This run uses the ASAP7 PDK with modified .lib files. The gates' delay, capacitance and power values were changed, so the results differ from those of the original ASAP7. The other PDK files (.lef, .gds, wire RC) are unchanged.

### src/rtl/uart_rx_feeder.sv
`default_nettype none
// ============================================================================
// Module      : uart_rx_feeder
// Description : 8N1 UART receiver (16x oversampling) with a byte FIFO that
//               feeds the command parser with gap-limited data strobes.
// Revision    : 1.0 - initial release
// ============================================================================
module uart_rx_feeder #(
    parameter int CLK_HZ     = 100_000_000,
    parameter int BAUD       = 115200,
    parameter int FIFO_DEPTH = 16,
    parameter int MIN_GAP    = 2
) (
    input  logic                          clk,
    input  logic                          rst,
    input  logic                          rxd,
    input  logic                          pause,
    output logic [7:0]                    data,
    output logic                          dataReady,
    output logic                          frameError,
    output logic                          overflow,
    output logic [$clog2(FIFO_DEPTH):0]   fifoCount
);

    localparam int c_DIV      = CLK_HZ / (BAUD * 16);
    localparam int c_DW       = (c_DIV < 2) ? 1 : $clog2(c_DIV);
    localparam int c_DIV_M1   = c_DIV - 1;
    localparam logic [c_DW-1:0] c_DIV_LAST = c_DIV_M1[c_DW-1:0];
    localparam int c_AW       = $clog2(FIFO_DEPTH);
    localparam logic [c_AW:0] c_FULL = FIFO_DEPTH[c_AW:0];
    localparam int c_GW       = $clog2(MIN_GAP + 1);
    localparam logic [c_GW-1:0] c_GAP = MIN_GAP[c_GW-1:0];

    generate
        if (c_DIV < 2) begin : g_div_check
            $error("uart_rx_feeder: CLK_HZ/(BAUD*16) must be at least 2");
        end
    endgenerate

    typedef enum logic [2:0] {
        S_IDLE  = 3'd0,
        S_START = 3'd1,
        S_DATA  = 3'd2,
        S_STOP  = 3'd3,
        S_WAIT  = 3'd4
    } state_t;

    logic              r_sync1, r_rxs;
    logic [c_DW-1:0]   r_div;
    logic              w_tick;
    state_t            r_state, w_state_nxt;
    logic [3:0]        r_sc, w_sc_nxt;
    logic [2:0]        r_bc, w_bc_nxt;
    logic [7:0]        r_shift, w_shift_nxt;
    logic              w_go_start, w_stop_ok, w_stop_bad;
    logic [7:0]        r_mem [FIFO_DEPTH];
    logic [c_AW-1:0]   r_wptr, r_rptr;
    logic [c_AW:0]     r_count;
    logic [c_GW-1:0]   r_gap;
    logic              w_pop, w_push;

    always_ff @(posedge clk or posedge rst) begin
        if (rst) begin
            r_sync1 <= 1'b1;
            r_rxs   <= 1'b1;
        end else begin
            r_sync1 <= rxd;
            r_rxs   <= r_sync1;
        end
    end

    // Realigning the divider at the start edge puts sc==7 at the start-bit centre.
    assign w_tick = (r_div == c_DIV_LAST);

    always_ff @(posedge clk or posedge rst) begin
        if (rst)
            r_div <= '0;
        else if (w_go_start || w_tick)
            r_div <= '0;
        else
            r_div <= r_div + c_DW'(1);
    end

    always_ff @(posedge clk or posedge rst) begin
        if (rst) begin
            r_state <= S_IDLE;
            r_sc    <= '0;
            r_bc    <= '0;
            r_shift <= '0;
        end else begin
            r_state <= w_state_nxt;
            r_sc    <= w_sc_nxt;
            r_bc    <= w_bc_nxt;
            r_shift <= w_shift_nxt;
        end
    end

    always_comb begin
        w_state_nxt = r_state;
        w_sc_nxt    = r_sc;
        w_bc_nxt    = r_bc;
        w_shift_nxt = r_shift;
        w_go_start  = 1'b0;
        w_stop_ok   = 1'b0;
        w_stop_bad  = 1'b0;
        case (r_state)
            S_IDLE: begin
                if (!r_rxs) begin
                    w_state_nxt = S_START;
                    w_sc_nxt    = '0;
                    w_go_start  = 1'b1;
                end
            end
            S_START: begin
                if (w_tick) begin
                    if (r_sc == 4'd7) begin
                        if (r_rxs) begin
                            w_state_nxt = S_IDLE;
                        end else begin
                            w_state_nxt = S_DATA;
                            w_sc_nxt    = '0;
                            w_bc_nxt    = '0;
                        end
                    end else begin
                        w_sc_nxt = r_sc + 4'd1;
                    end
                end
            end
            S_DATA: begin
                if (w_tick) begin
                    w_sc_nxt = r_sc + 4'd1;
                    if (r_sc == 4'd15) begin
                        w_shift_nxt = {r_rxs, r_shift[7:1]};
                        w_bc_nxt    = r_bc + 3'd1;
                        if (r_bc == 3'd7)
                            w_state_nxt = S_STOP;
                    end
                end
            end
            S_STOP: begin
                if (w_tick) begin
                    w_sc_nxt = r_sc + 4'd1;
                    if (r_sc == 4'd15) begin
                        if (r_rxs) begin
                            w_stop_ok   = 1'b1;
                            w_state_nxt = S_IDLE;
                        end else begin
                            w_stop_bad  = 1'b1;
                            w_state_nxt = S_WAIT;
                        end
                    end
                end
            end
            S_WAIT: begin
                if (r_rxs)
                    w_state_nxt = S_IDLE;
            end
            default: w_state_nxt = S_IDLE;
        endcase
    end

    assign w_pop  = (r_count != '0) && !pause && (r_gap >= c_GAP);
    // A pop in the same cycle frees the slot, so a full FIFO can still accept.
    assign w_push = w_stop_ok && ((r_count < c_FULL) || w_pop);

    always_ff @(posedge clk) begin
        if (w_push)
            r_mem[r_wptr] <= r_shift;
    end

    always_ff @(posedge clk or posedge rst) begin
        if (rst) begin
            r_wptr     <= '0;
            r_rptr     <= '0;
            r_count    <= '0;
            r_gap      <= c_GAP;
            data       <= '0;
            dataReady  <= 1'b0;
            frameError <= 1'b0;
            overflow   <= 1'b0;
        end else begin
            if (w_push)
                r_wptr <= r_wptr + c_AW'(1);
            if (w_pop)
                r_rptr <= r_rptr + c_AW'(1);
            case ({w_push, w_pop})
                2'b10:   r_count <= r_count + (c_AW+1)'(1);
                2'b01:   r_count <= r_count - (c_AW+1)'(1);
                default: r_count <= r_count;
            endcase
            if (w_pop)
                r_gap <= c_GW'(1);
            else if (r_gap != c_GAP)
                r_gap <= r_gap + c_GW'(1);
            if (w_pop)
                data <= r_mem[r_rptr];
            dataReady  <= w_pop;
            frameError <= w_stop_bad;
            if (w_stop_ok && !w_push)
                overflow <= 1'b1;
        end
    end

    assign fifoCount = r_count;

endmodule
`default_nettype wire

### config.mk
export PLATFORM = asap7
export DESIGN_NAME = uart_rx_feeder
export DESIGN_NICKNAME = d
export VERILOG_FILES = /design/src/rtl/uart_rx_feeder.sv
export SDC_FILE = /design/constraint.sdc
export NUM_CORES = 1
export LEC_CHECK = 0
export BC_NLDM_LIB_FILES = /design/modified/asap7sc7p5t_AO_RVT_FF_nldm_211120.lib /design/modified/asap7sc7p5t_INVBUF_RVT_FF_nldm_220122.lib /design/modified/asap7sc7p5t_OA_RVT_FF_nldm_211120.lib /design/modified/asap7sc7p5t_SIMPLE_RVT_FF_nldm_211120.lib /design/modified/asap7sc7p5t_SEQ_RVT_FF_nldm_220123.lib
export BUFFER_PORTS_ARGS = -buffer_cell BUFx2_ASAP7_75t_R
export CAP_MARGIN = 25
export CORE_MARGIN = 0.5
export CORE_UTILIZATION = 60
export CORNER = BC
export CTS_BUF_LIST = BUFx16f_ASAP7_75t_R
export DETAILED_ROUTE_END_ITERATION = 7
export GPL_TIMING_DRIVEN = 1
export PLACE_DENSITY_LB_ADDON = 0.08
export SLEW_MARGIN = 15
export SYNTH_ARGS = -nofsm -noshare
export SYNTH_HDL_FRONTEND = slang
export SYNTH_SLANG_ARGS = --single-unit
### constraint.sdc
# times in ps, capacitances in fF
create_clock -name clk -period 860 [get_ports clk]
set_input_delay 215 -clock clk [delete_from_list [all_inputs] [get_ports clk]]
set_output_delay 215 -clock clk [all_outputs]
set_load 3 [all_outputs]
### asap7_excerpts/config.mk
# From asap7/config.mk (excerpt)
# A value set with ?= is a default, which the design's own settings replace.
export DONT_USE_CELLS          = *x1p*_ASAP7* *xp*_ASAP7*
export DONT_USE_CELLS          += SDF* ICG*
export IO_PLACER_H             ?= M4
export IO_PLACER_V             ?= M5
export MIN_ROUTING_LAYER       ?= M2
export MIN_CLK_ROUTING_LAYER   ?= M4
export MAX_ROUTING_LAYER       ?= M7
### asap7_excerpts/tech.lef
# From asap7/lef/asap7_tech_1x_201209.lef (excerpt)
LAYER M2
  TYPE ROUTING ;
  DIRECTION HORIZONTAL ;
  WIDTH 0.018 ;
  PITCH 0.045 0.036 ;
END M2
LAYER M3
  TYPE ROUTING ;
  DIRECTION VERTICAL ;
  PITCH 0.036 ;
  WIDTH 0.018 ;
END M3
LAYER M4
  TYPE ROUTING ;
  DIRECTION HORIZONTAL ;
  PITCH 0.048 ;
  WIDTH 0.024 ;
END M4
LAYER M5
  TYPE ROUTING ;
  DIRECTION VERTICAL ;
  PITCH 0.048 ;
  WIDTH 0.024 ;
END M5
LAYER M6
  TYPE ROUTING ;
  DIRECTION HORIZONTAL ;
  PITCH 0.064 ;
  WIDTH 0.032 ;
END M6
LAYER M7
  TYPE ROUTING ;
  DIRECTION VERTICAL ;
  PITCH 0.064 ;
  WIDTH 0.032 ;
  TYPE ROUTING ;
  DIRECTION VERTICAL ;
END M7
# From asap7/lef/asap7sc7p5t_28_R_1x_220121a.lef (excerpt)
SITE asap7sc7p5t
  CLASS CORE ;
  SIZE 0.054 BY 0.270 ;
END asap7sc7p5t
### asap7_excerpts/setRC.tcl
# From asap7/setRC.tcl (excerpt)
# kohm/um and fF/um, for estimates until the routed wires are extracted.
set_layer_rc -layer M2 -resistance 4.62311E-02 -capacitance 1.84542E-01
set_layer_rc -layer M3 -resistance 3.63251E-02 -capacitance 1.53955E-01
set_layer_rc -layer M4 -resistance 2.03083E-02 -capacitance 1.89434E-01
set_layer_rc -layer M5 -resistance 1.93005E-02 -capacitance 1.71593E-01
set_layer_rc -layer M6 -resistance 1.18619E-02 -capacitance 1.76146E-01
set_layer_rc -layer M7 -resistance 1.25311E-02 -capacitance 1.47030E-01
set_wire_rc -signal -resistance 3.23151E-02 -capacitance 1.73323E-01
set_wire_rc -clock -resistance 5.13971E-02 -capacitance 1.44549E-01
### asap7_excerpts/modified/cells.lib
/* Modified .lib (not the original ASAP7 values) */
/* An excerpt, not the whole library; the values are the modified ones that the flow read. Cells:
   for some kinds of gate, the type with the most total area after synthesis (run 1). Some cells of
   the worst setup path after layout (run 1) are included. Delay tables are given for some arcs of
   that path, cut to the rows and columns near its slews and loads. Of an arc's conditions, only
   those that set its delay on the path are kept. The other tables are samples, cut to their first
   index points. Units and nominal conditions, the same in each file, are given once. Everything
   else is left out. */
/* /design/modified/asap7sc7p5t_AO_RVT_FF_nldm_211120.lib (modified) */
library (asap7sc7p5t_AO_RVT_FF_nldm_211120) {
  delay_model : table_lookup;
  capacitive_load_unit (1,ff);
  leakage_power_unit : "1pW";
  time_unit : "1ps";
  voltage_unit : "1V";
  input_threshold_pct_fall : 50;
  input_threshold_pct_rise : 50;
  nom_voltage : 0.77;
  output_threshold_pct_fall : 50;
  output_threshold_pct_rise : 50;
  slew_lower_threshold_pct_fall : 10;
  slew_lower_threshold_pct_rise : 10;
  slew_upper_threshold_pct_fall : 90;
  slew_upper_threshold_pct_rise : 90;
  lu_table_template (delay_template_7x7_x1) {
    variable_1 : input_net_transition;
    variable_2 : total_output_net_capacitance;
  }
  power_lut_template (power_template_7x7_x1) {
    variable_1 : input_transition_time;
    variable_2 : total_output_net_capacitance;
  }
  cell (AO21x1_ASAP7_75t_R) {
    area : 0.08748;
    pin (Y) {
      direction : output;
      function : "(A1 * A2) + (B)";
      timing () {
        related_pin : "B";
        timing_sense : positive_unate;
        timing_type : combinational;
        when : "(!A1 * A2)";
        cell_rise (delay_template_7x7_x1) {
          index_1 ("10, 20");
          index_2 ("0.72, 1.44");
          values ( \
            "16.8012, 19.7925", \
            "19.8137, 22.867" \
          );
        }
      }
    }
    pin (A1) {
      direction : input;
      capacitance : 0.694409;
      rise_capacitance : 0.694409;
      fall_capacitance : 0.684989;
    }
    pin (A2) {
      direction : input;
      capacitance : 0.710274;
      rise_capacitance : 0.710274;
      fall_capacitance : 0.710081;
    }
    pin (B) {
      direction : input;
      capacitance : 0.710599;
      rise_capacitance : 0.702036;
      fall_capacitance : 0.710599;
    }
  }
  cell (AOI21x1_ASAP7_75t_R) {
    area : 0.11664;
    leakage_power () {
      value : 92.1036;
    }
    pin (Y) {
      direction : output;
      function : "(!A1 * !B) + (!A2 * !B)";
      internal_power () {
        related_pin : "B";
        when : "(!A1 * !A2)";
        rise_power (power_template_7x7_x1) {
          index_1 ("5, 10");
          index_2 ("0.36, 0.72");
          values ( \
            "0.344288, 0.349357", \
            "0.338494, 0.341306" \
          );
        }
      }
    }
    pin (A1) {
      direction : input;
      capacitance : 1.38856;
      rise_capacitance : 1.37007;
      fall_capacitance : 1.38856;
    }
    pin (A2) {
      direction : input;
      capacitance : 1.22054;
      rise_capacitance : 1.2195;
      fall_capacitance : 1.22054;
    }
    pin (B) {
      direction : input;
      capacitance : 1.39061;
      rise_capacitance : 1.39061;
      fall_capacitance : 1.38783;
    }
  }
}
/* /design/modified/asap7sc7p5t_INVBUF_RVT_FF_nldm_220122.lib (modified) */
library (asap7sc7p5t_INVBUF_RVT_FF_nldm_211120) {
  lu_table_template (delay_template_7x7_x1) {
    variable_1 : input_net_transition;
    variable_2 : total_output_net_capacitance;
  }
  cell (BUFx2_ASAP7_75t_R) {
    area : 0.0729;
    leakage_power () {
      value : 130.468;
    }
    pin (Y) {
      direction : output;
      function : "A";
      timing () {
        related_pin : "A";
        timing_sense : positive_unate;
        timing_type : combinational;
        cell_rise (delay_template_7x7_x1) {
          index_1 ("5, 10, 20");
          index_2 ("1.44, 2.88");
          values ( \
            "20.5328, 24.2333", \
            "23, 26.691", \
            "27.3723, 31.0403" \
          );
        }
      }
    }
    pin (A) {
      direction : input;
      capacitance : 0.484715;
      rise_capacitance : 0.484715;
      fall_capacitance : 0.484433;
    }
  }
  cell (INVx1_ASAP7_75t_R) {
    area : 0.04374;
    leakage_power () {
      value : 53.8167;
    }
    pin (Y) {
      direction : output;
      function : "!A";
      timing () {
        related_pin : "A";
        timing_sense : negative_unate;
        timing_type : combinational;
        cell_fall (delay_template_7x7_x1) {
          index_1 ("40, 80");
          index_2 ("0.72, 1.44, 2.88");
          values ( \
            "9.81857, 13.6675, 19.629", \
            "12.1864, 17.3513, 25.2221" \
          );
        }
      }
    }
    pin (A) {
      direction : input;
      capacitance : 0.793111;
      rise_capacitance : 0.793066;
      fall_capacitance : 0.793111;
    }
  }
}
/* /design/modified/asap7sc7p5t_OA_RVT_FF_nldm_211120.lib (modified) */
library (asap7sc7p5t_OA_RVT_FF_nldm_211120) {
  lu_table_template (delay_template_7x7_x1) {
    variable_1 : input_net_transition;
    variable_2 : total_output_net_capacitance;
  }
  cell (OA211x2_ASAP7_75t_R) {
    area : 0.11664;
    leakage_power () {
      value : 112.067;
    }
    pin (Y) {
      direction : output;
      function : "(A1 * B * C) + (A2 * B * C)";
      timing () {
        related_pin : "B";
        timing_sense : positive_unate;
        timing_type : combinational;
        when : "(A1 * !A2 * C)";
        cell_rise (delay_template_7x7_x1) {
          index_1 ("40, 80, 160");
          index_2 ("1.44, 2.88, 5.76");
          values ( \
            "34.6895, 38.4856, 44.8231", \
            "40.8368, 44.7596, 51.1707", \
            "47.6313, 51.838, 58.4616" \
          );
        }
      }
    }
    pin (A1) {
      direction : input;
      capacitance : 0.616929;
      rise_capacitance : 0.611768;
      fall_capacitance : 0.616929;
    }
    pin (A2) {
      direction : input;
      capacitance : 0.650278;
      rise_capacitance : 0.649876;
      fall_capacitance : 0.650278;
    }
    pin (B) {
      direction : input;
      capacitance : 0.498199;
      rise_capacitance : 0.498199;
      fall_capacitance : 0.490532;
    }
    pin (C) {
      direction : input;
      capacitance : 0.509878;
      rise_capacitance : 0.509878;
      fall_capacitance : 0.500622;
    }
  }
}
/* /design/modified/asap7sc7p5t_SIMPLE_RVT_FF_nldm_211120.lib (modified) */
library (asap7sc7p5t_SIMPLE_RVT_FF_nldm_250407) {
  lu_table_template (delay_template_7x7) {
    variable_1 : input_net_transition;
    variable_2 : total_output_net_capacitance;
  }
  power_lut_template (power_template_7x7) {
    variable_1 : input_transition_time;
    variable_2 : total_output_net_capacitance;
  }
  cell (AND2x2_ASAP7_75t_R) {
    area : 0.08748;
    cell_leakage_power : 92.3034;
    leakage_power () {
      value : 92.3034;
    }
    pin (Y) {
      direction : output;
      function : "(A * B)";
      timing () {
        related_pin : "A";
        timing_sense : positive_unate;
        timing_type : combinational;
        cell_rise (delay_template_7x7) {
          index_1 ("5, 10");
          index_2 ("1.44, 2.88");
          values ( \
            "20.3771, 23.8663", \
            "21.7372, 25.2231" \
          );
        }
      }
      internal_power () {
        related_pin : "B";
        rise_power (power_template_7x7) {
          index_1 ("5, 10, 20");
          index_2 ("1.44, 2.88, 5.76");
          values ( \
            "0.369583, 0.381925, 0.393804", \
            "0.363995, 0.374783, 0.387864", \
            "0.356962, 0.363635, 0.377646" \
          );
        }
      }
    }
    pin (A) {
      direction : input;
      capacitance : 0.480698;
      rise_capacitance : 0.480698;
      fall_capacitance : 0.471101;
    }
    pin (B) {
      direction : input;
      capacitance : 0.490459;
      rise_capacitance : 0.489718;
      fall_capacitance : 0.490459;
    }
  }
  cell (FAx1_ASAP7_75t_R) {
    area : 0.20412;
    cell_leakage_power : 174.516;
    leakage_power () {
      value : 174.516;
    }
    pin (CON) {
      direction : output;
      function : "(!A * !B) + (!A * !CI) + (!B * !CI)";
      timing () {
        related_pin : "CI";
        timing_sense : negative_unate;
        timing_type : combinational;
        when : "(!A * B)";
        cell_rise (delay_template_7x7) {
          index_1 ("20, 40");
          index_2 ("1.44, 2.88");
          values ( \
            "31.4952, 42.4875", \
            "39.9853, 51.6313" \
          );
        }
      }
    }
    pin (SN) {
      direction : output;
      function : "(A * B * !CI) + (A * !B * CI) + (!A * B * CI) + (!A * !B * !CI)";
    }
    pin (A) {
      direction : input;
      capacitance : 1.69592;
      rise_capacitance : 1.69592;
      fall_capacitance : 1.69436;
    }
    pin (B) {
      direction : input;
      capacitance : 1.86084;
      rise_capacitance : 1.85813;
      fall_capacitance : 1.86084;
    }
    pin (CI) {
      direction : input;
      capacitance : 1.37057;
      rise_capacitance : 1.3687;
      fall_capacitance : 1.37057;
    }
  }
  cell (NAND2x1_ASAP7_75t_R) {
    area : 0.08748;
    cell_leakage_power : 74.4833;
    leakage_power () {
      value : 74.4833;
    }
    pin (Y) {
      direction : output;
      function : "(!A) + (!B)";
      timing () {
        related_pin : "A";
        timing_sense : negative_unate;
        timing_type : combinational;
        cell_rise (delay_template_7x7) {
          index_1 ("5, 10");
          index_2 ("0.72, 1.44, 2.88");
          values ( \
            "10.4692, 13.1722, 18.4266", \
            "12.6819, 15.4011, 20.6912" \
          );
        }
      }
    }
    pin (A) {
      direction : input;
      capacitance : 0.992662;
      rise_capacitance : 0.992662;
      fall_capacitance : 0.961685;
    }
    pin (B) {
      direction : input;
      capacitance : 0.994106;
      rise_capacitance : 0.992625;
      fall_capacitance : 0.994106;
    }
  }
  cell (NOR2x1_ASAP7_75t_R) {
    area : 0.08748;
    cell_leakage_power : 64.2221;
    leakage_power () {
      value : 64.2221;
    }
    pin (Y) {
      direction : output;
      function : "(!A * !B)";
      timing () {
        related_pin : "A";
        timing_sense : negative_unate;
        timing_type : combinational;
        cell_rise (delay_template_7x7) {
          index_1 ("5, 10, 20");
          index_2 ("0.72, 1.44");
          values ( \
            "12.6306, 16.1471", \
            "14.8993, 18.5281", \
            "17.8221, 22.1486" \
          );
        }
      }
    }
    pin (A) {
      direction : input;
      capacitance : 0.893341;
      rise_capacitance : 0.863255;
      fall_capacitance : 0.893341;
    }
    pin (B) {
      direction : input;
      capacitance : 0.905436;
      rise_capacitance : 0.905436;
      fall_capacitance : 0.903829;
    }
  }
  cell (OR3x1_ASAP7_75t_R) {
    area : 0.08748;
    cell_leakage_power : 128.14;
    leakage_power () {
      value : 128.14;
    }
    pin (Y) {
      direction : output;
      function : "(A) + (B) + (C)";
    }
    pin (A) {
      direction : input;
      capacitance : 0.627547;
      rise_capacitance : 0.627547;
      fall_capacitance : 0.626368;
    }
    pin (B) {
      direction : input;
      capacitance : 0.58866;
      rise_capacitance : 0.577402;
      fall_capacitance : 0.58866;
    }
    pin (C) {
      direction : input;
      capacitance : 0.620417;
      rise_capacitance : 0.607836;
      fall_capacitance : 0.620417;
    }
  }
  cell (OR4x1_ASAP7_75t_R) {
    area : 0.10206;
    pin (Y) {
      direction : output;
      function : "(A) + (B) + (C) + (D)";
      timing () {
        related_pin : "B";
        timing_sense : positive_unate;
        timing_type : combinational;
        cell_fall (delay_template_7x7) {
          index_1 ("80, 160");
          index_2 ("11.52, 23.04");
          values ( \
            "118.511, 166.242", \
            "137.482, 185.434" \
          );
        }
      }
    }
    pin (A) {
      direction : input;
      capacitance : 0.630653;
      rise_capacitance : 0.630653;
      fall_capacitance : 0.629165;
    }
    pin (B) {
      direction : input;
      capacitance : 0.589099;
      rise_capacitance : 0.578058;
      fall_capacitance : 0.589099;
    }
    pin (C) {
      direction : input;
      capacitance : 0.587841;
      rise_capacitance : 0.575679;
      fall_capacitance : 0.587841;
    }
    pin (D) {
      direction : input;
      capacitance : 0.605225;
      rise_capacitance : 0.592003;
      fall_capacitance : 0.605225;
    }
  }
  cell (TIEHIx1_ASAP7_75t_R) {
    area : 0.04374;
    cell_leakage_power : 0.916737;
    leakage_power () {
      value : 0.916737;
    }
    pin (H) {
      direction : output;
      function : "1";
    }
  }
  cell (XNOR2x2_ASAP7_75t_R) {
    area : 0.16038;
    cell_leakage_power : 302.555;
    leakage_power () {
      value : 302.555;
    }
    pin (Y) {
      direction : output;
      function : "(A * B) + (!A * !B)";
      timing () {
        related_pin : "B";
        timing_sense : non_unate;
        timing_type : combinational;
        cell_rise (delay_template_7x7) {
          index_1 ("10, 20");
          index_2 ("1.44, 2.88");
          values ( \
            "37.4066, 41.3043", \
            "41.9376, 45.8328" \
          );
        }
      }
    }
    pin (A) {
      direction : input;
      capacitance : 0.844147;
      rise_capacitance : 0.839147;
      fall_capacitance : 0.844147;
    }
    pin (B) {
      direction : input;
      capacitance : 0.791185;
      rise_capacitance : 0.791185;
      fall_capacitance : 0.716209;
    }
  }
}
/* /design/modified/asap7sc7p5t_SEQ_RVT_FF_nldm_220123.lib (modified) */
library (asap7sc7p5t_SEQ_RVT_FF_nldm_220123) {
  lu_table_template (delay_template_7x7) {
    variable_1 : input_net_transition;
    variable_2 : total_output_net_capacitance;
  }
  power_lut_template (passive_power_template_7x1) {
    variable_1 : input_transition_time;
  }
  cell (DFFASRHQNx1_ASAP7_75t_R) {
    area : 0.37908;
    pin (QN) {
      direction : output;
      function : "IQN";
      timing () {
        related_pin : "CLK";
        timing_sense : non_unate;
        timing_type : rising_edge;
        cell_fall (delay_template_7x7) {
          index_1 ("10, 20");
          index_2 ("2.88, 5.76, 11.52, 23.04");
          values ( \
            "81.1348, 97.3138, 123.413, 169.964", \
            "85.8465, 102.026, 128.121, 174.663" \
          );
        }
      }
    }
    pin (CLK) {
      direction : input;
      capacitance : 0.452837;
      rise_capacitance : 0.452837;
      fall_capacitance : 0.452662;
    }
    pin (D) {
      direction : input;
      capacitance : 0.561086;
      rise_capacitance : 0.561086;
      fall_capacitance : 0.55846;
    }
    pin (RESETN) {
      direction : input;
      capacitance : 0.722618;
      rise_capacitance : 0.722618;
      fall_capacitance : 0.720273;
    }
    pin (SETN) {
      direction : input;
      capacitance : 1.04801;
      rise_capacitance : 1.0459;
      fall_capacitance : 1.04801;
    }
    ff (IQN,IQNN) {
      clear : "!SETN";
      clocked_on : "CLK";
      next_state : "!D";
      preset : "!RESETN";
    }
  }
  cell (DFFHQNx1_ASAP7_75t_R) {
    area : 0.2916;
    leakage_power () {
      value : 155.219;
    }
    pin (QN) {
      direction : output;
      function : "IQN";
    }
    pin (CLK) {
      direction : input;
      capacitance : 0.469809;
      rise_capacitance : 0.465704;
      fall_capacitance : 0.469809;
      internal_power () {
        when : "(!D * !QN)";
        fall_power (passive_power_template_7x1) {
          index_1 ("5, 10");
          values ( \
            "0.620447, 0.615439" \
          );
        }
      }
    }
    pin (D) {
      direction : input;
      capacitance : 0.559215;
      rise_capacitance : 0.559215;
      fall_capacitance : 0.55733;
    }
    ff (IQN,IQNN) {
      clocked_on : "CLK";
      next_state : "!D";
    }
  }
}
The following results are with the modified .lib, not the original.
### Word-level counts from Yosys, hierarchy flattened

Memories as Yosys holds them, arrays and structs flattened. A register that Yosys moved wholly into a read port is not among the register bits.
Index checks and enable logic that the tools add are counted.

| operators by class | value |
|---|---|
| add/subtract/negate cells | 8 |
| multiplexer cells | 38 |
| order comparisons | 2 |
| equality and inequality tests | 22 |
| reductions and logical operators | 19 |

Operator list:

| kind | count |
|---|---|
| 2-to-1 mux 3 bit | 15 |
| != test 2 bit, second input constant | 11 |
| 2-to-1 mux 4 bit | 4 |
| one-hot mux 3 bit (5 select lines) | 1 |
| adder 4 x 1 -> 4 bit, second input constant | 3 |
| one-hot mux 4 bit (3 select lines) | 1 |
| 2-to-1 mux 1 bit | 11 |
| one-hot mux 5 bit (2 select lines) | 1 |
| AND reduction 9 bit | 1 |
| adder 6 x 1 -> 6 bit, second input constant | 1 |
| == test 3 x 2 -> 1 bit, second input constant | 2 |
| == test 3 bit, second input constant | 2 |
| == test 6 bit, second input constant | 1 |
| 2-to-1 mux 2 bit | 3 |
| 2-to-1 mux 6 bit | 1 |
| one-hot mux 3 bit (2 select lines) | 1 |
| AND reduction 3 bit | 2 |
| AND reduction 6 bit | 1 |
| nonzero test 2 bit | 3 |
| adder 5 x 1 -> 5 bit, second input constant | 1 |
| less-than comparator 5 bit, second input constant | 1 |
| nonzero test 5 bit | 1 |
| subtractor 5 x 1 -> 5 bit, second input constant | 1 |
| == test 4 x 3 -> 1 bit, second input constant | 1 |
| other kinds (14) | 19 |

| word-level totals | value |
|---|---|
| flip-flop bits (word level) | 44 |
| memories | 1 |
| bits in writable memories | 128 |

Memories:

| name | words | width | rd ports | clocked after memory_dff | wr ports | line | text |
|---|---|---|---|---|---|---|---|
| r_mem | 16 | 8 | 1 | 1 | 1 | 56 | `logic [7:0] r_mem [FIFO_DEPTH];` |

### Logic depth before layout (Yosys ltp)

Gate-level depths: netlist (run 1).

| logic depth | value |
|---|---|
| depth in word-level cells | 7 |
| mapped depth | 12 |
| mapped depth without buffers | 10 |

### Least setup slack after synthesis (run 1)

Ideal clock, no wire load.

| timing path | value |
|---|---|
| path kind | input -> register |
| start | input port pause |
| end | register r_count[3], in the netlist fifoCount[3] |
| data required time | 834.6 ps |
| slack | 313.0 ps |
| buffers on the path | 1 |
| setup time | 25.4 ps |
| stages on the path | 10 |
| arrival time | 521.6 ps |
| cell sequence | OR3x1 -> INVx1 -> OA21x2 -> BUFx2 -> FAx1 -> INVx1 -> FAx1 -> OA211x2 -> AO21x1 -> XNOR2x2 |

| on the way | value |
|---|---|
| longest elaborated chain between the ends | 7 |
| elaborated cells between the ends (all ways) | 9 |
| those cells by class | eq/ne (2); mux (1); reduce/logical (6) |

Ends and longest elaborated chain:

| item | line | text |
|---|---|---|
| from (decl) | 17 | `input logic pause,` |
| zero test 1 bit (*) | 162 | `assign w_pop = (r_count != '0) && !pause && (r_gap >= c_GAP);` |
| logical AND 1 bit (*) (2 in series) | 162 |  |
| logical OR 1 bit | 164 | `assign w_push = w_stop_ok && ((r_count < c_FULL) \|\| w_pop);` |
| logical AND 1 bit | 164 |  |
| == test 2 x 1 -> 1 bit or == test 2 bit (tied branches) | 186 | `case ({w_push, w_pop})` |
| one-hot mux 5 bit (2 select lines) or nonzero test 2 bit (tied branches) | n/a |  |
| to (signal assigned) | 187 | `2'b10: r_count <= r_count + (c_AW+1)'(1);` |
| to (signal assigned) | 188 | `2'b01: r_count <= r_count - (c_AW+1)'(1);` |
| to (signal assigned) | 189 | `default: r_count <= r_count;` |
| to (decl) | 58 | `logic [c_AW:0] r_count;` |

Every way passes the cells marked *; elsewhere a longest branch is shown, timed or not.
A chain may end at the register's enable or synchronous reset.

### Worst setup path after layout (run 1)

| timing path | value |
|---|---|
| start | register r_sc[0] |
| end | register r_count[3], in the netlist fifoCount[3] |

| on the way | value |
|---|---|
| longest elaborated chain between the ends | 7 |
| elaborated cells between the ends (all ways) | 9 |
| those cells by class | eq/ne (3); mux (4); reduce/logical (2) |

Ends and longest elaborated chain:

| item | line | text |
|---|---|---|
| from (decl) | 52 | `logic [3:0] r_sc, w_sc_nxt;` |
| from (signal assigned) | 92 | `r_sc <= w_sc_nxt;` |
| == test 4 bit (*) | 143 | `if (r_sc == 4'd15) begin` |
| 2-to-1 mux 1 bit (*) | 143 |  |
| 2-to-1 mux 1 bit (*) | 141 | `if (w_tick) begin` |
| 2-to-1 mux 1 bit (*) | 106 | `case (r_state)` |
| logical AND 1 bit (*) | 164 |  |
| == test 2 x 1 -> 1 bit or == test 2 bit (tied branches) | 186 |  |
| one-hot mux 5 bit (2 select lines) or nonzero test 2 bit (tied branches) | n/a |  |

Marks and branches as above.

### Use of the excerpt's cells after synthesis (run 1)

Instances and area:

| library cell | count | area (um^2) |
|---|---|---|
| DFFHQNx1 | 128 | 37.325 |
| DFFASRHQNx1 | 52 | 19.712 |
| AOI21x1 | 137 | 15.980 |
| AND2x2 | 160 | 13.997 |
| NAND2x1 | 90 | 7.873 |
| OA211x2 | 46 | 5.365 |
| BUFx2 | 57 | 4.155 |
| INVx1 | 83 | 3.630 |
| OR3x1 | 36 | 3.149 |
| AO21x1 | 17 | 1.487 |
| NOR2x1 | 13 | 1.137 |
| OR4x1 | 11 | 1.123 |
| XNOR2x2 | 7 | 1.123 |
| FAx1 | 2 | 0.408 |
| TIEHIx1 | 1 | 0.044 |
| types not in the excerpt (20) | 148 | 17.015 |
| total | 988 | 133.524 |

### Cell delays on the worst setup path of the routed design (run 1)

With extracted wires. A load is pins plus wire; the timer also models wire resistance, so a delay can differ from the table's value at that load.

| launch | value |
|---|---|
| path kind | register -> register |
| launch clock arrival | 73.7 ps |

Arcs:

| library cell | arc | transitions | input wire delay (ps) | input slew (ps) | fanout | output load (fF) | cell delay (ps) | output arrival (ps) |
|---|---|---|---|---|---|---|---|---|
| DFFASRHQNx1 | CLK -> QN | rise -> fall | 0.0 | 17.8 | 8 | 8.38 | 112.1 | 185.8 |
| OR4x1 | B -> Y | fall -> fall | 1.6 | 93.5 | 20 | 13.76 | 129.2 | 316.6 |
| OR5x1 | E -> Y | fall -> fall | 1.4 | 137.8 | 3 | 2.42 | 86.7 | 404.8 |
| OA21x2 | A2 -> Y | fall -> fall | 0.4 | 39.6 | 6 | 6.27 | 43.4 | 448.5 |
| FAx1 | CI -> CON | fall -> rise | 0.5 | 28.2 | 3 | 2.15 | 40.5 | 489.6 |
| INVx1 | A -> Y | rise -> fall | 0.1 | 60.1 | 1 | 1.42 | 15.4 | 505.1 |
| FAx1 | CI -> CON | fall -> rise | 0.1 | 20.0 | 2 | 1.49 | 31.9 | 537.0 |
| OA211x2 | B -> Y | rise -> rise | 0.1 | 49.4 | 1 | 0.79 | 34.4 | 571.5 |
| AO21x1 | B -> Y | rise -> rise | 0.1 | 12.7 | 1 | 0.82 | 18.0 | 589.6 |
| XNOR2x2 | B -> Y | rise -> rise | 0.1 | 12.1 | 1 | 0.62 | 36.1 | 625.8 |

| at the end point | value |
|---|---|
| arrival time | 625.8 ps |
| data required time | 913.3 ps |
| slack | 287.5 ps |

The following results are with the modified .lib, not the original.
==> flow_metrics.env, run 1 <==
export IMPL_die_area_um2=253.4
export IMPL_synthArstFlopShare=0.2889
export IMPL_synth_distinct_cells=35
export IMPL_antenna_cells=0
export IMPL_max_freq_mhz=1747
export IMPL_yosys_most_used_dff="DFFHQNx1"
export IMPL_total_power_uw=938.5
export IMPL_synth_warnings=1
export IMPL_stdcell_area_um2=143.1
export IMPL_cp_slowest_stage_delay_ps=129
export IMPL_cts_tree="built"
export IMPL_core_area_um2=220.5
export IMPL_synth_cells=988
export IMPL_ys_seq_area_frac=0.4272
export IMPL_slowest_stage="OR4x1"
export IMPL_drt_initial_drc_count=282
export IMPL_vdd_ir_drop_max_mv=2.838
export IMPL_wl_um=2594
export IMPL_cp_end_kind="register"
export IMPL_io_pins=20
export IMPL_finalClockSkew_ps=9.921
export IMPL_syn_to_final_growth_pct=7.141
export IMPL_nFillCells=1204
export IMPL_hold_depth=1
export IMPL_power_density_nw_per_um2=6560
export IMPL_power_share_clock=0.393
export IMPL_first_pass_iters=4
export IMPL_postRouteAntennaNets=0
export IMPL_power_frac_seq=0.304
export IMPL_grt_pass1_wl_um=4099
export IMPL_place_congestion=0.5777
export IMPL_min_period_ps=572.5
export IMPL_numPortBuffers=19
export IMPL_max_slew_worst_pin_slew_ps=247.5
export IMPL_fp_dieH_um=15.92
export IMPL_final_cell_mix="AND2x2 (160), AOI21x1 (137), DFFHQNx1 (128)"
export IMPL_start_util=0.6055
export IMPL_cp_required_ps=913
export IMPL_crit_type="register to register"
export IMPL_hp_class="register to register"
export IMPL_cts_resized=0
export IMPL_final_net_count=1028
export IMPL_min_period_over_period=0.6657
export IMPL_syn_avg_cell_area_um2=0.1351
export IMPL_cts_setup_buffers=0
export IMPL_clockBufferDepth=2
export IMPL_cts_sinks=180
export IMPL_slew_headroom=0.2265
export IMPL_cts_hold_buf=0
export IMPL_clkTransAtPathRegs_ps=18
export IMPL_drc=0
export IMPL_cp_max_fo=20
export IMPL_drv_cap=0
export IMPL_drive_gt1_frac=0.3101
export IMPL_htreeDepth=4
export IMPL_finalSetupViolCount=0
export IMPL_leakage_nw=108.8
export IMPL_status="completed"
export IMPL_switching_share=0.3300
export IMPL_avgViaCountPerCell=7.708
export IMPL_fin_tns_setup_ps=0
export IMPL_crit_top_cell="FAx1"
export IMPL_place_hpwl_um=1769
export IMPL_synth_area_um2=133.5
export IMPL_ys_seq_elements=180
export IMPL_crit_cells=9
export IMPL_cts_made_buffers=17
export IMPL_timing_final_ws_setup_ps=287.5
export IMPL_critPathTopFamily="simple AND/OR/NAND/NOR gates"
export IMPL_finalHoldViolCount=0
export IMPL_final_common_cell="AND2x2"
export IMPL_worst_r2r_cell_count=9
export IMPL_p_int_uw=628.6
export IMPL_post_drt_wl_per_cell_um=2.266
export IMPL_power_switching_uw=309.7
export IMPL_rsz0062_at_grt="no"
export IMPL_worstPathArrival_ps=626
export IMPL_slew_violations=0
export IMPL_cts_root_buf="BUFx16f"
export IMPL_place_ws_ps=247.1
export IMPL_die_w_um=15.92
export IMPL_grt_pass1_vias=7856
export IMPL_grt_max_degree=64
export IMPL_crit_buf_inv=1
export IMPL_dpl_cell_area_um2=136.2
export IMPL_gr_total_overflow=0
export IMPL_track_usage=0.1305
export IMPL_vias=8826
export IMPL_rows=55
export IMPL_insertion_delay_ps=77
export IMPL_p_comb_frac=0.302
export IMPL_cp_cell_sequence="OR4x1 > OR5x1 > OA21x2 > FAx1 > INVx1 > FAx1 > OA211x2 > AO21x1 > XNOR2x2"
export IMPL_crit_path_start_kind="register"
cell type report:
class                      instances  area (um^2)  area share
clock buffer                      18        5.774     0.04036
clock inverter                    14        1.079    0.007542
inverter                          83        3.630     0.02538
multi-input combinational        653        67.27      0.4702
sequential                       180        57.04      0.3987
tap                              110        3.208     0.02242
tie                               52        2.274     0.01590
timing repair buffer              35        2.785     0.01947
cell usage after synthesis (2+ instances only):
library cell | n | area share
AND2x2 | 160 | 0.10
AND3x1 | 19 | 0.012
AND4x1 | 13 | 0.0099
AND5x1 | 6 | 0.0052
AO21x1 | 17 | 0.011
AO221x1 | 11 | 0.012
AO32x1 | 5 | 0.0044
AO33x2 | 10 | 0.011
AOI21x1 | 137 | 0.12
BUFx2 | 57 | 0.031
BUFx3 | 10 | 0.0066
BUFx6f | 2 | 0.0022
DFFASRHQNx1 | 52 | 0.15
DFFHQNx1 | 128 | 0.28
FAx1 | 2 | 0.0031
INVx1 | 83 | 0.027
NAND2x1 | 90 | 0.059
NOR2x1 | 13 | 0.0085
NOR2x2 | 7 | 0.0076
NOR3x1 | 2 | 0.0024
OA211x2 | 46 | 0.040
OA21x2 | 13 | 0.0099
OAI21x1 | 12 | 0.010
OR2x2 | 10 | 0.0066
OR3x1 | 36 | 0.024
OR4x1 | 11 | 0.0084
OR5x1 | 20 | 0.017
XNOR2x2 | 7 | 0.0084
XOR2x2 | 3 | 0.0036
flip-flops by register name (all words and copies together), names as in the netlist, 2 cells and up:
| register | count |
|---|---|
| data | 8 |
| fifoCount | 5 |
| r_bc | 3 |
| r_div | 6 |
| r_gap | 2 |
| r_mem | 128 |
| r_rptr | 4 |
| r_sc | 4 |
| r_shift | 8 |
| r_state | 3 |
| r_wptr | 4 |
logic make-up after synthesis:
group                      synth area share
other                             0.0003276
xor gates and xnor gates            0.01332
DFF                                  0.4272
AOI/OAI and AO/OA                    0.2214
adders and majority gates          0.003057
and+or+nand+nor                      0.2660
buffers and inverters               0.06868
power by group through the flow:
| stage | clock network, mW | logic, mW | registers, mW |
|---|---|---|---|
| after CTS | 0.371 | 0.283 | 0.286 |
| after detailed placement | 0 | 0.282 | 0.295 |
| after global routing | 0.380 | 0.295 | 0.287 |
| after global placement | 0 | 0.282 | 0.295 |
| after floorplan | 0 | 0.245 | 0.292 |
| final | 0.369 | 0.284 | 0.286 |
layer usage:
metal  vias up  global-route usage  wire (um)
M1        3377                   -          -
M2        4940              0.3280       1043
M3         480              0.2635       1298
M4          27             0.02796        231
M5           2             0.01865         19
M6           0                   0          1
M7           -                   0          0
metrics by stage:
step,cells,utilization,hold slack [ps]
floorplan,1039,-,50.27
global placement,1113,0.6177,50.64
detailed placement,1113,0.6177,51.67
CTS,1145,0.6487,51.90
global route,1145,0.6487,52.84
finish,1145,0.6487,50.94
path summary, 6_finish.rpt:
path | end | slack (ps) | start
hold / removal | r_rxs$_DFF_PP1_ | 51 | r_sync1$_DFF_PP1_
hold reg to reg | r_rxs$_DFF_PP1_ | 51 | r_sync1$_DFF_PP1_
setup / recovery | fifoCount[3]$_DFFE_PP0P_ | 287 | r_sc[0]$_DFFE_PP0P_
min in group asynchronous | r_div[3]$_DFF_PP0_ | 149 | rst
setup reg to reg | fifoCount[3]$_DFFE_PP0P_ | 287 | r_sc[0]$_DFFE_PP0P_
max in group asynchronous | r_gap[1]$_DFFE_PP1P_ | 544 | rst
(Power assumes the default switching activity.)
==> run 2: changes to the inputs <==
--- a/config.mk
+++ b/config.mk
@@ -5,11 +5,12 @@
 export SDC_FILE = /design/constraint.sdc
 export NUM_CORES = 1
 export LEC_CHECK = 0
+export ABC_AREA = 1
 export BC_NLDM_LIB_FILES = /design/modified/asap7sc7p5t_AO_RVT_FF_nldm_211120.lib /design/modified/asap7sc7p5t_INVBUF_RVT_FF_nldm_220122.lib /design/modified/asap7sc7p5t_OA_RVT_FF_nldm_211120.lib /design/modified/asap7sc7p5t_SIMPLE_RVT_FF_nldm_211120.lib /design/modified/asap7sc7p5t_SEQ_RVT_FF_nldm_220123.lib
 export BUFFER_PORTS_ARGS = -buffer_cell BUFx2_ASAP7_75t_R
 export CAP_MARGIN = 25
 export CORE_MARGIN = 0.5
-export CORE_UTILIZATION = 60
+export CORE_UTILIZATION = 57
 export CORNER = BC
 export CTS_BUF_LIST = BUFx16f_ASAP7_75t_R
 export DETAILED_ROUTE_END_ITERATION = 7
==> constraint.sdc (replaced) <==
# times in ps, capacitances in fF
create_clock -name clk -period 490 [get_ports clk]
set_input_delay 122.5 -clock clk [delete_from_list [all_inputs] [get_ports clk]]
set_output_delay 122.5 -clock clk [all_outputs]
set_load 3 [all_outputs]
The following results are with the modified .lib, not the original.
==> run 2 against run 1 <==
  * Clock-buffer cell count unchanged
  * Global-route usage is 0.92 points lower
  * Register-to-register slack got worse by 260 ps
  * Synthesized cell count up 20%
  * Critical endpoint is now r_mem[12][6]$_DFFE_PP_
  * Largest cell class unchanged
  * Highest routed layer is now M5
==> flow_metrics.env, run 2 <==
export IMPL_finalSetupViolCount=0
export IMPL_cts_setup_buffers=0
export IMPL_grt_max_degree=41
export IMPL_largest_register="r_mem"
export IMPL_finalClockSkew_ps=8.587
export IMPL_ys_seq_area_frac=0.3667
export IMPL_numPortBuffers=19
export IMPL_power_frac_seq=0.271
export IMPL_p_int_mw=1.152
export IMPL_avgViaCountPerCell=7.311
export IMPL_max_slew_worst_pin_slew_ps=215.4
export IMPL_clockBufferDepth=2
export IMPL_synth_cells=1187
export IMPL_leakage_nw=114.4
export IMPL_synthTopCellsByCount="NAND2x1 (196), INVx1 (190), OAI21x1 (147)"
export IMPL_crit_path_start_kind="register"
export IMPL_cts_hold_buf=0
export IMPL_wl_um=2971
export IMPL_fin_tns_setup_ps=0
export IMPL_clkTransAtPathRegs_ps=18
export IMPL_drv_cap=0
export IMPL_fp_dieH_um=17.52
export IMPL_yosys_most_used_dff="DFFHQNx1"
export IMPL_finalHoldViolCount=0
export IMPL_slew_violations=0
export IMPL_slew_headroom=0.3268
export IMPL_cts_root_buf="BUFx16f"
export IMPL_cp_cell_sequence="INVx1 > NOR2x2 > NAND3x2 > NOR2x2 > NAND3x2 > INVx2 > NAND3x2 > BUFx6f > OAI21x1 > NAND2x1"
export IMPL_grt_pass1_wl_um=4649
export IMPL_dpl_cell_area_um2=160.6
export IMPL_postRouteAntennaNets=0
export IMPL_syn_to_final_growth_pct=8.258
export IMPL_power_switching_uw=705.6
export IMPL_die_w_um=17.52
export IMPL_drc=0
export IMPL_m4WireLength_um=267
export IMPL_track_usage=0.1213
export IMPL_final_cell_mix="NAND2x1 (195), INVx1 (190), OAI21x1 (147)"
export IMPL_min_period_over_period=0.9375
export IMPL_gr_total_overflow=0
export IMPL_grt_pass1_vias=8701
export IMPL_cp_required_ps=543
export IMPL_insertion_delay_ps=76
export IMPL_antenna_cells=0
export IMPL_drive_gt1_frac=0.1232
export IMPL_rows=61
export IMPL_crit_top_cell="NAND3x2"
export IMPL_critPathTopFamily="simple AND/OR/NAND/NOR gates"
export IMPL_cp_end_kind="register"
export IMPL_largest_reg_flops=128
export IMPL_ys_seq_elements=180
export IMPL_worstPathArrival_ps=512
export IMPL_slowest_stage="DFFASRHQNx1"
export IMPL_synth_warnings=1
export IMPL_die_area_um2=306.9
export IMPL_min_period_ps=459.4
export IMPL_io_pins=20
export IMPL_synthArstFlopShare=0.2889
export IMPL_drt_initial_drc_count=179
export IMPL_start_util=0.5734
export IMPL_htreeDepth=4
export IMPL_fin_util=0.6207
export IMPL_synth_area_um2=155.5
export IMPL_yosysTopAreaCell="DFFHQNx1"
export IMPL_max_freq_mhz=2177
export IMPL_final_net_count=1235
export IMPL_vdd_ir_drop_max_mv=7.231
export IMPL_cts_sinks=180
export IMPL_post_drt_wl_per_cell_um=2.178
export IMPL_crit_buf_inv=3
export IMPL_syn_avg_cell_area_um2=0.1310
export IMPL_stdcell_area_um2=168.4
export IMPL_dr_wl_m3_um=1419
export IMPL_yosysMostFrequentCell="NAND2x1"
export IMPL_synth_distinct_cells=33
export IMPL_cts_tree="built"
export IMPL_place_hpwl_um=1914
export IMPL_power_share_clock=0.363
export IMPL_rsz0062_at_grt="no"
export IMPL_synth_area_leaders="DFFHQNx1 (24%), NAND3x1 (15%), DFFASRHQNx1 (13%), NAND2x1 (11%), OAI21x1 (11%)"
export IMPL_place_congestion=0.5629
export IMPL_cts_resized=0
export IMPL_cp_max_fo=15
export IMPL_power_density_nw_per_um2=11030
export IMPL_cts_made_buffers=17
export IMPL_core_area_um2=271.3
export IMPL_wl_m2_um=1260
export IMPL_yosysTopAreaCellShare=0.2400
export IMPL_final_common_cell="NAND2x1"
export IMPL_reg_top3="r_mem (128), data (8), r_shift (8)"
export IMPL_crit_type="register to register"
export IMPL_hp_class="input pin to register"
export IMPL_cp_slowest_stage_delay_ps=77
export IMPL_vias=9972
export IMPL_status="completed"
export IMPL_first_pass_iters=4
export IMPL_p_comb_frac=0.366
export IMPL_switching_share=0.3798
run 2: cell count changes in the layout (fill, tap and decap cells not counted), sizes merged, moves of 25 or more:
cell and change:
NAND2 +106, OR3 -34, AOI21 -129, OAI21 +135, NAND3 +146, AO21 +90, INV +106, OA211 -44
NOR2 +25, AND2 -156
run 2: layout make-up:
cell class	instances	area, um^2
Tie cell	52	2.274
Tap cell	122	3.558
Clock buffer	18	5.774
Multi-Input combinational cell	727	83.85
Inverter	192	8.442
Fill cell	1464	102.9
Sequential cell	180	57.04
Timing Repair Buffer	59	5.468
Clock inverter	14	1.983
run 2: worst paths after layout:
check | from | endpoint | slack, ps | cells past startpoint
setup / recovery | r_div[1]$_DFF_PP0_ | r_mem[12][6]$_DFFE_PP_ | 31 | 10
hold / removal | rxd | r_sync1$_DFF_PP1_ | 42 | 1
setup reg to reg | r_div[1]$_DFF_PP0_ | r_mem[12][6]$_DFFE_PP_ | 31 | 10
hold reg to reg | r_sync1$_DFF_PP1_ | r_rxs$_DFF_PP1_ | 55 | 1
max in group asynchronous | rst | r_rptr[2]$_DFFE_PP0P_ | 334 | 3
min in group asynchronous | rst | r_bc[1]$_DFFE_PP0P_ | 56 | 2
run 2: power by group through the flow:
stage / clock (mW) / combinational [mW] / sequential, mW
6_report: 0.675 / 0.679 / 0.503
5_1_grt: 0.696 / 0.708 / 0.505
4_1_cts: 0.679 / 0.678 / 0.504
3_5_place_dp: 0 / 0.678 / 0.520
3_3_place_gp: 0 / 0.675 / 0.519
2_1_floorplan: 0 / 0.565 / 0.516
run 2: metrics by stage:
step | setup WS (ps) | cells | power, mW | hold WS (ps)
final | 30.61 | 1364 | 1.858 | 42.32
after global routing | 12.70 | 1364 | 1.909 | 40.94
after CTS | 29.32 | 1364 | 1.861 | 41.01
after detailed placement | 37.68 | 1332 | 1.198 | 54.14
after global placement | 40.51 | 1332 | 1.195 | 53.87
after floorplan | 58.99 | 1238 | 1.081 | 50.27
run 2: cells by family after synthesis:
group                      synth area share
AOI/OAI and AO/OA                    0.2172
buffers and inverters               0.09833
and+or+nand+nor                      0.3046
xor gates and xnor gates            0.01031
adders and majority gates          0.002625
other                             0.0002812
DFF                                  0.3667
run 2: layer usage:
metal	global-route usage	up-vias	share of wire
M1	-	3826	-
M6	0	0	0
M5	0.01750	0	0.0084
M7	0	-	0
M3	0.2311	475	0.48
M4	0.02081	24	0.090
M2	0.3267	5647	0.42
==> run 3: changes to the inputs <==
--- a/config.mk
+++ b/config.mk
@@ -9,13 +9,14 @@
 export BC_NLDM_LIB_FILES = /design/modified/asap7sc7p5t_AO_RVT_FF_nldm_211120.lib /design/modified/asap7sc7p5t_INVBUF_RVT_FF_nldm_220122.lib /design/modified/asap7sc7p5t_OA_RVT_FF_nldm_211120.lib /design/modified/asap7sc7p5t_SIMPLE_RVT_FF_nldm_211120.lib /design/modified/asap7sc7p5t_SEQ_RVT_FF_nldm_220123.lib
 export BUFFER_PORTS_ARGS = -buffer_cell BUFx2_ASAP7_75t_R
 export CAP_MARGIN = 25
-export CORE_MARGIN = 0.5
+export CORE_MARGIN = 1.2
 export CORE_UTILIZATION = 57
 export CORNER = BC
 export CTS_BUF_LIST = BUFx16f_ASAP7_75t_R
 export DETAILED_ROUTE_END_ITERATION = 7
 export GPL_TIMING_DRIVEN = 1
 export PLACE_DENSITY_LB_ADDON = 0.08
+export RECOVER_POWER = 25
 export SLEW_MARGIN = 15
 export SYNTH_ARGS = -nofsm -noshare
 export SYNTH_HDL_FRONTEND = slang
The following results are with the modified .lib, not the original.
==> run 3 against run 2 <==
  * Die area grew 17%
  * Global-route usage shrank 1.9 points
  * Cell area grew 0.15%
  * Register-to-register slack is essentially flat
  * Combinational power is essentially flat
  * Non-clock buffer count grew 3
  * Fmax grew 0.27%
  * Largest power group is now the clock network
==> flow_metrics.env, run 3 (same netlist as run 2, synthesis figures left out) <==
export IMPL_status="completed"
export IMPL_avgViaCountPerCell=7.279
export IMPL_clockBufferDepth=2
export IMPL_htreeDepth=4
export IMPL_total_power_mw=1.904
export IMPL_grt_pass1_vias=8853
export IMPL_crit_start="r_div[0]$_DFF_PP0_"
export IMPL_finalClockSkew_ps=7.590
export IMPL_place_congestion=0.5469
export IMPL_switching_share=0.3636
export IMPL_max_slew_worst_pin_slew_ps=210.7
export IMPL_max_freq_mhz=2183
export IMPL_p_int_mw=1.211
export IMPL_dr_wl_m3_um=1463
export IMPL_min_period_over_period=0.9350
export IMPL_vdd_ir_drop_max_mv=8.932
export IMPL_grt_pass1_wl_um=4725
export IMPL_finalHoldViolCount=0
export IMPL_wl_m2_um=1273
export IMPL_cp_required_ps=540
export IMPL_crit_reg2reg_capture="fifoCount[3]$_DFFE_PP0P_"
export IMPL_reg_top3="r_mem (128), data (8), r_shift (8)"
export IMPL_crit_type="register to register"
export IMPL_final_cell_mix="NAND2x1 (195), INVx1 (192), OAI21x1 (147)"
export IMPL_syn_to_final_growth_pct=8.418
export IMPL_track_usage=0.1028
export IMPL_crit_path_start_kind="register"
export IMPL_fp_dieH_um=18.92
export IMPL_power_share_clock=0.377
export IMPL_cts_resized=0
export IMPL_drive_gt1_frac=0.1237
export IMPL_worst_r2r_cell_count=12
export IMPL_numPortBuffers=19
export IMPL_place_ws_ps=33.12
export IMPL_drt_initial_drc_count=204
export IMPL_power_frac_seq=0.267
export IMPL_cts_made_buffers=17
export IMPL_slew_violations=0
export IMPL_timing_final_ws_setup_ps=31.83
export IMPL_wl_um=2999
export IMPL_min_period_ps=458.2
export IMPL_io_pins=20
export IMPL_crit_top_cell="NAND2x1"
export IMPL_vias=9936
export IMPL_rows=60
export IMPL_leakage_nw=116.8
export IMPL_place_hpwl_um=1939
export IMPL_clkTransAtPathRegs_ps=17
export IMPL_cts_root_buf="BUFx16f"
export IMPL_cts_setup_buffers=0
export IMPL_cp_end_kind="register"
export IMPL_die_area_um2=357.9
export IMPL_cts_tree="built"
export IMPL_p_comb_frac=0.356
export IMPL_worstPathArrival_ps=508
export IMPL_final_net_count=1238
export IMPL_insertion_delay_ps=76
export IMPL_largest_reg_flops=128
export IMPL_worst_r2r_startpoint="r_div[0]$_DFF_PP0_"
export IMPL_cts_hold_buf=0
export IMPL_slew_headroom=0.3415
export IMPL_cts_sinks=180
export IMPL_cp_max_fo=6
export IMPL_cp_cell_sequence="NOR2x2 > NAND3x2 > NOR2x2 > NAND2x1 > AND2x2 > FAx1 > INVx1 > FAx1 > XNOR2x2 > NAND2x1 > OA21x2 > NAND2x1"
export IMPL_antenna_cells=0
export IMPL_fin_tns_setup_ps=0
export IMPL_start_util=0.5829
export IMPL_grt_max_degree=43
export IMPL_finalSetupViolCount=0
export IMPL_die_w_um=18.92
export IMPL_largest_register="r_mem"
export IMPL_gr_total_overflow=0
export IMPL_first_pass_iters=4
export IMPL_drc=0
export IMPL_power_switching_uw=692.3
export IMPL_slowest_stage="DFFASRHQNx1"
export IMPL_hp_class="input pin to register"
export IMPL_post_drt_wl_per_cell_um=2.197
export IMPL_final_common_cell="NAND2x1"
export IMPL_cp_slowest_stage_delay_ps=88
export IMPL_m4WireLength_um=243
export IMPL_worstSetupEndpoint="fifoCount[3]$_DFFE_PP0P_"
export IMPL_rsz0062_at_grt="no"
export IMPL_drv_cap=0
export IMPL_core_area_um2=266.8
export IMPL_r2r_setup_slack_ps=32
export IMPL_postRouteAntennaNets=0
export IMPL_power_density_nw_per_um2=11290
## run 3: changes by cell type in the layout (fill, tap and decap cells not counted), sizes merged
| cell | before | now |
|---|---|---|
| BUF | 77 | 83 |
| CKINVDC | 3 | 0 |
## run 3: final cells by class
class | instances | area, um^2
tie cells | 52 | 2.274
multi-input cells | 727 | 83.85
inverters | 192 | 8.442
clock inverters | 11 | 0.8894
fillers | 1447 | 98.18
clock buffers | 21 | 6.736
flip-flops and latches | 180 | 57.04
well taps | 120 | 3.499
repair buffers | 62 | 5.905
## run 3: worst min-delay path by stage
| stage | startpoint | to | slack, ps | depth (start not counted) |
|---|---|---|---|---|
| after floorplan | r_sync1$_DFF_PP1_ | r_rxs$_DFF_PP1_ | 50 | 1 |
| after global placement | r_sync1$_DFF_PP1_ | r_rxs$_DFF_PP1_ | 54 | 1 |
| after detailed placement | r_sync1$_DFF_PP1_ | r_rxs$_DFF_PP1_ | 55 | 1 |
| after CTS | rxd | r_sync1$_DFF_PP1_ | 39 | 1 |
| after global routing | rxd | r_sync1$_DFF_PP1_ | 38 | 1 |
| final | rxd | r_sync1$_DFF_PP1_ | 44 | 1 |
## run 3: routing by layer
| layer | global-route usage | vias up | part of all wire |
|---|---|---|---|
| M2 | 0.2674 | 5646 | 0.42 |
| M7 | 0 | - | 0 |
| M4 | 0.02075 | 24 | 0.081 |
| M1 | - | 3832 | - |
| M6 | 0 | 0 | 0 |
| M3 | 0.2014 | 434 | 0.49 |
| M5 | 0.01155 | 0 | 0.0063 |
## run 3: metrics by stage
stage	hold slack [ps]	instances	util	area [um^2]
6_report	43.50	1365	0.6320	168.6
5_1_grt	37.61	1365	0.6320	168.6
4_1_cts	38.82	1365	0.6322	168.7
3_5_place_dp	54.55	1333	0.6037	161.1
3_3_place_gp	53.84	1333	0.6037	161.1
2_1_floorplan	50.27	1238	-	157.8
## run 3: power by group through the flow
stage | clock, mW | combinational, mW | sequential (mW)
global route | 0.736 | 0.710 | 0.510
CTS | 0.718 | 0.679 | 0.509
floorplan | 0 | 0.565 | 0.516
finish | 0.717 | 0.678 | 0.508
detailed placement | 0 | 0.678 | 0.524
global placement | 0 | 0.676 | 0.524
## run 3: critical path: cells and delay by family, from the launching register on
kind	cells	cell delay [ps]
compound gates	1	20
xor+xnor	1	47
fa+ha+maj	2	51
buf+inv	1	20
flops	1	88
simple gates	7	204
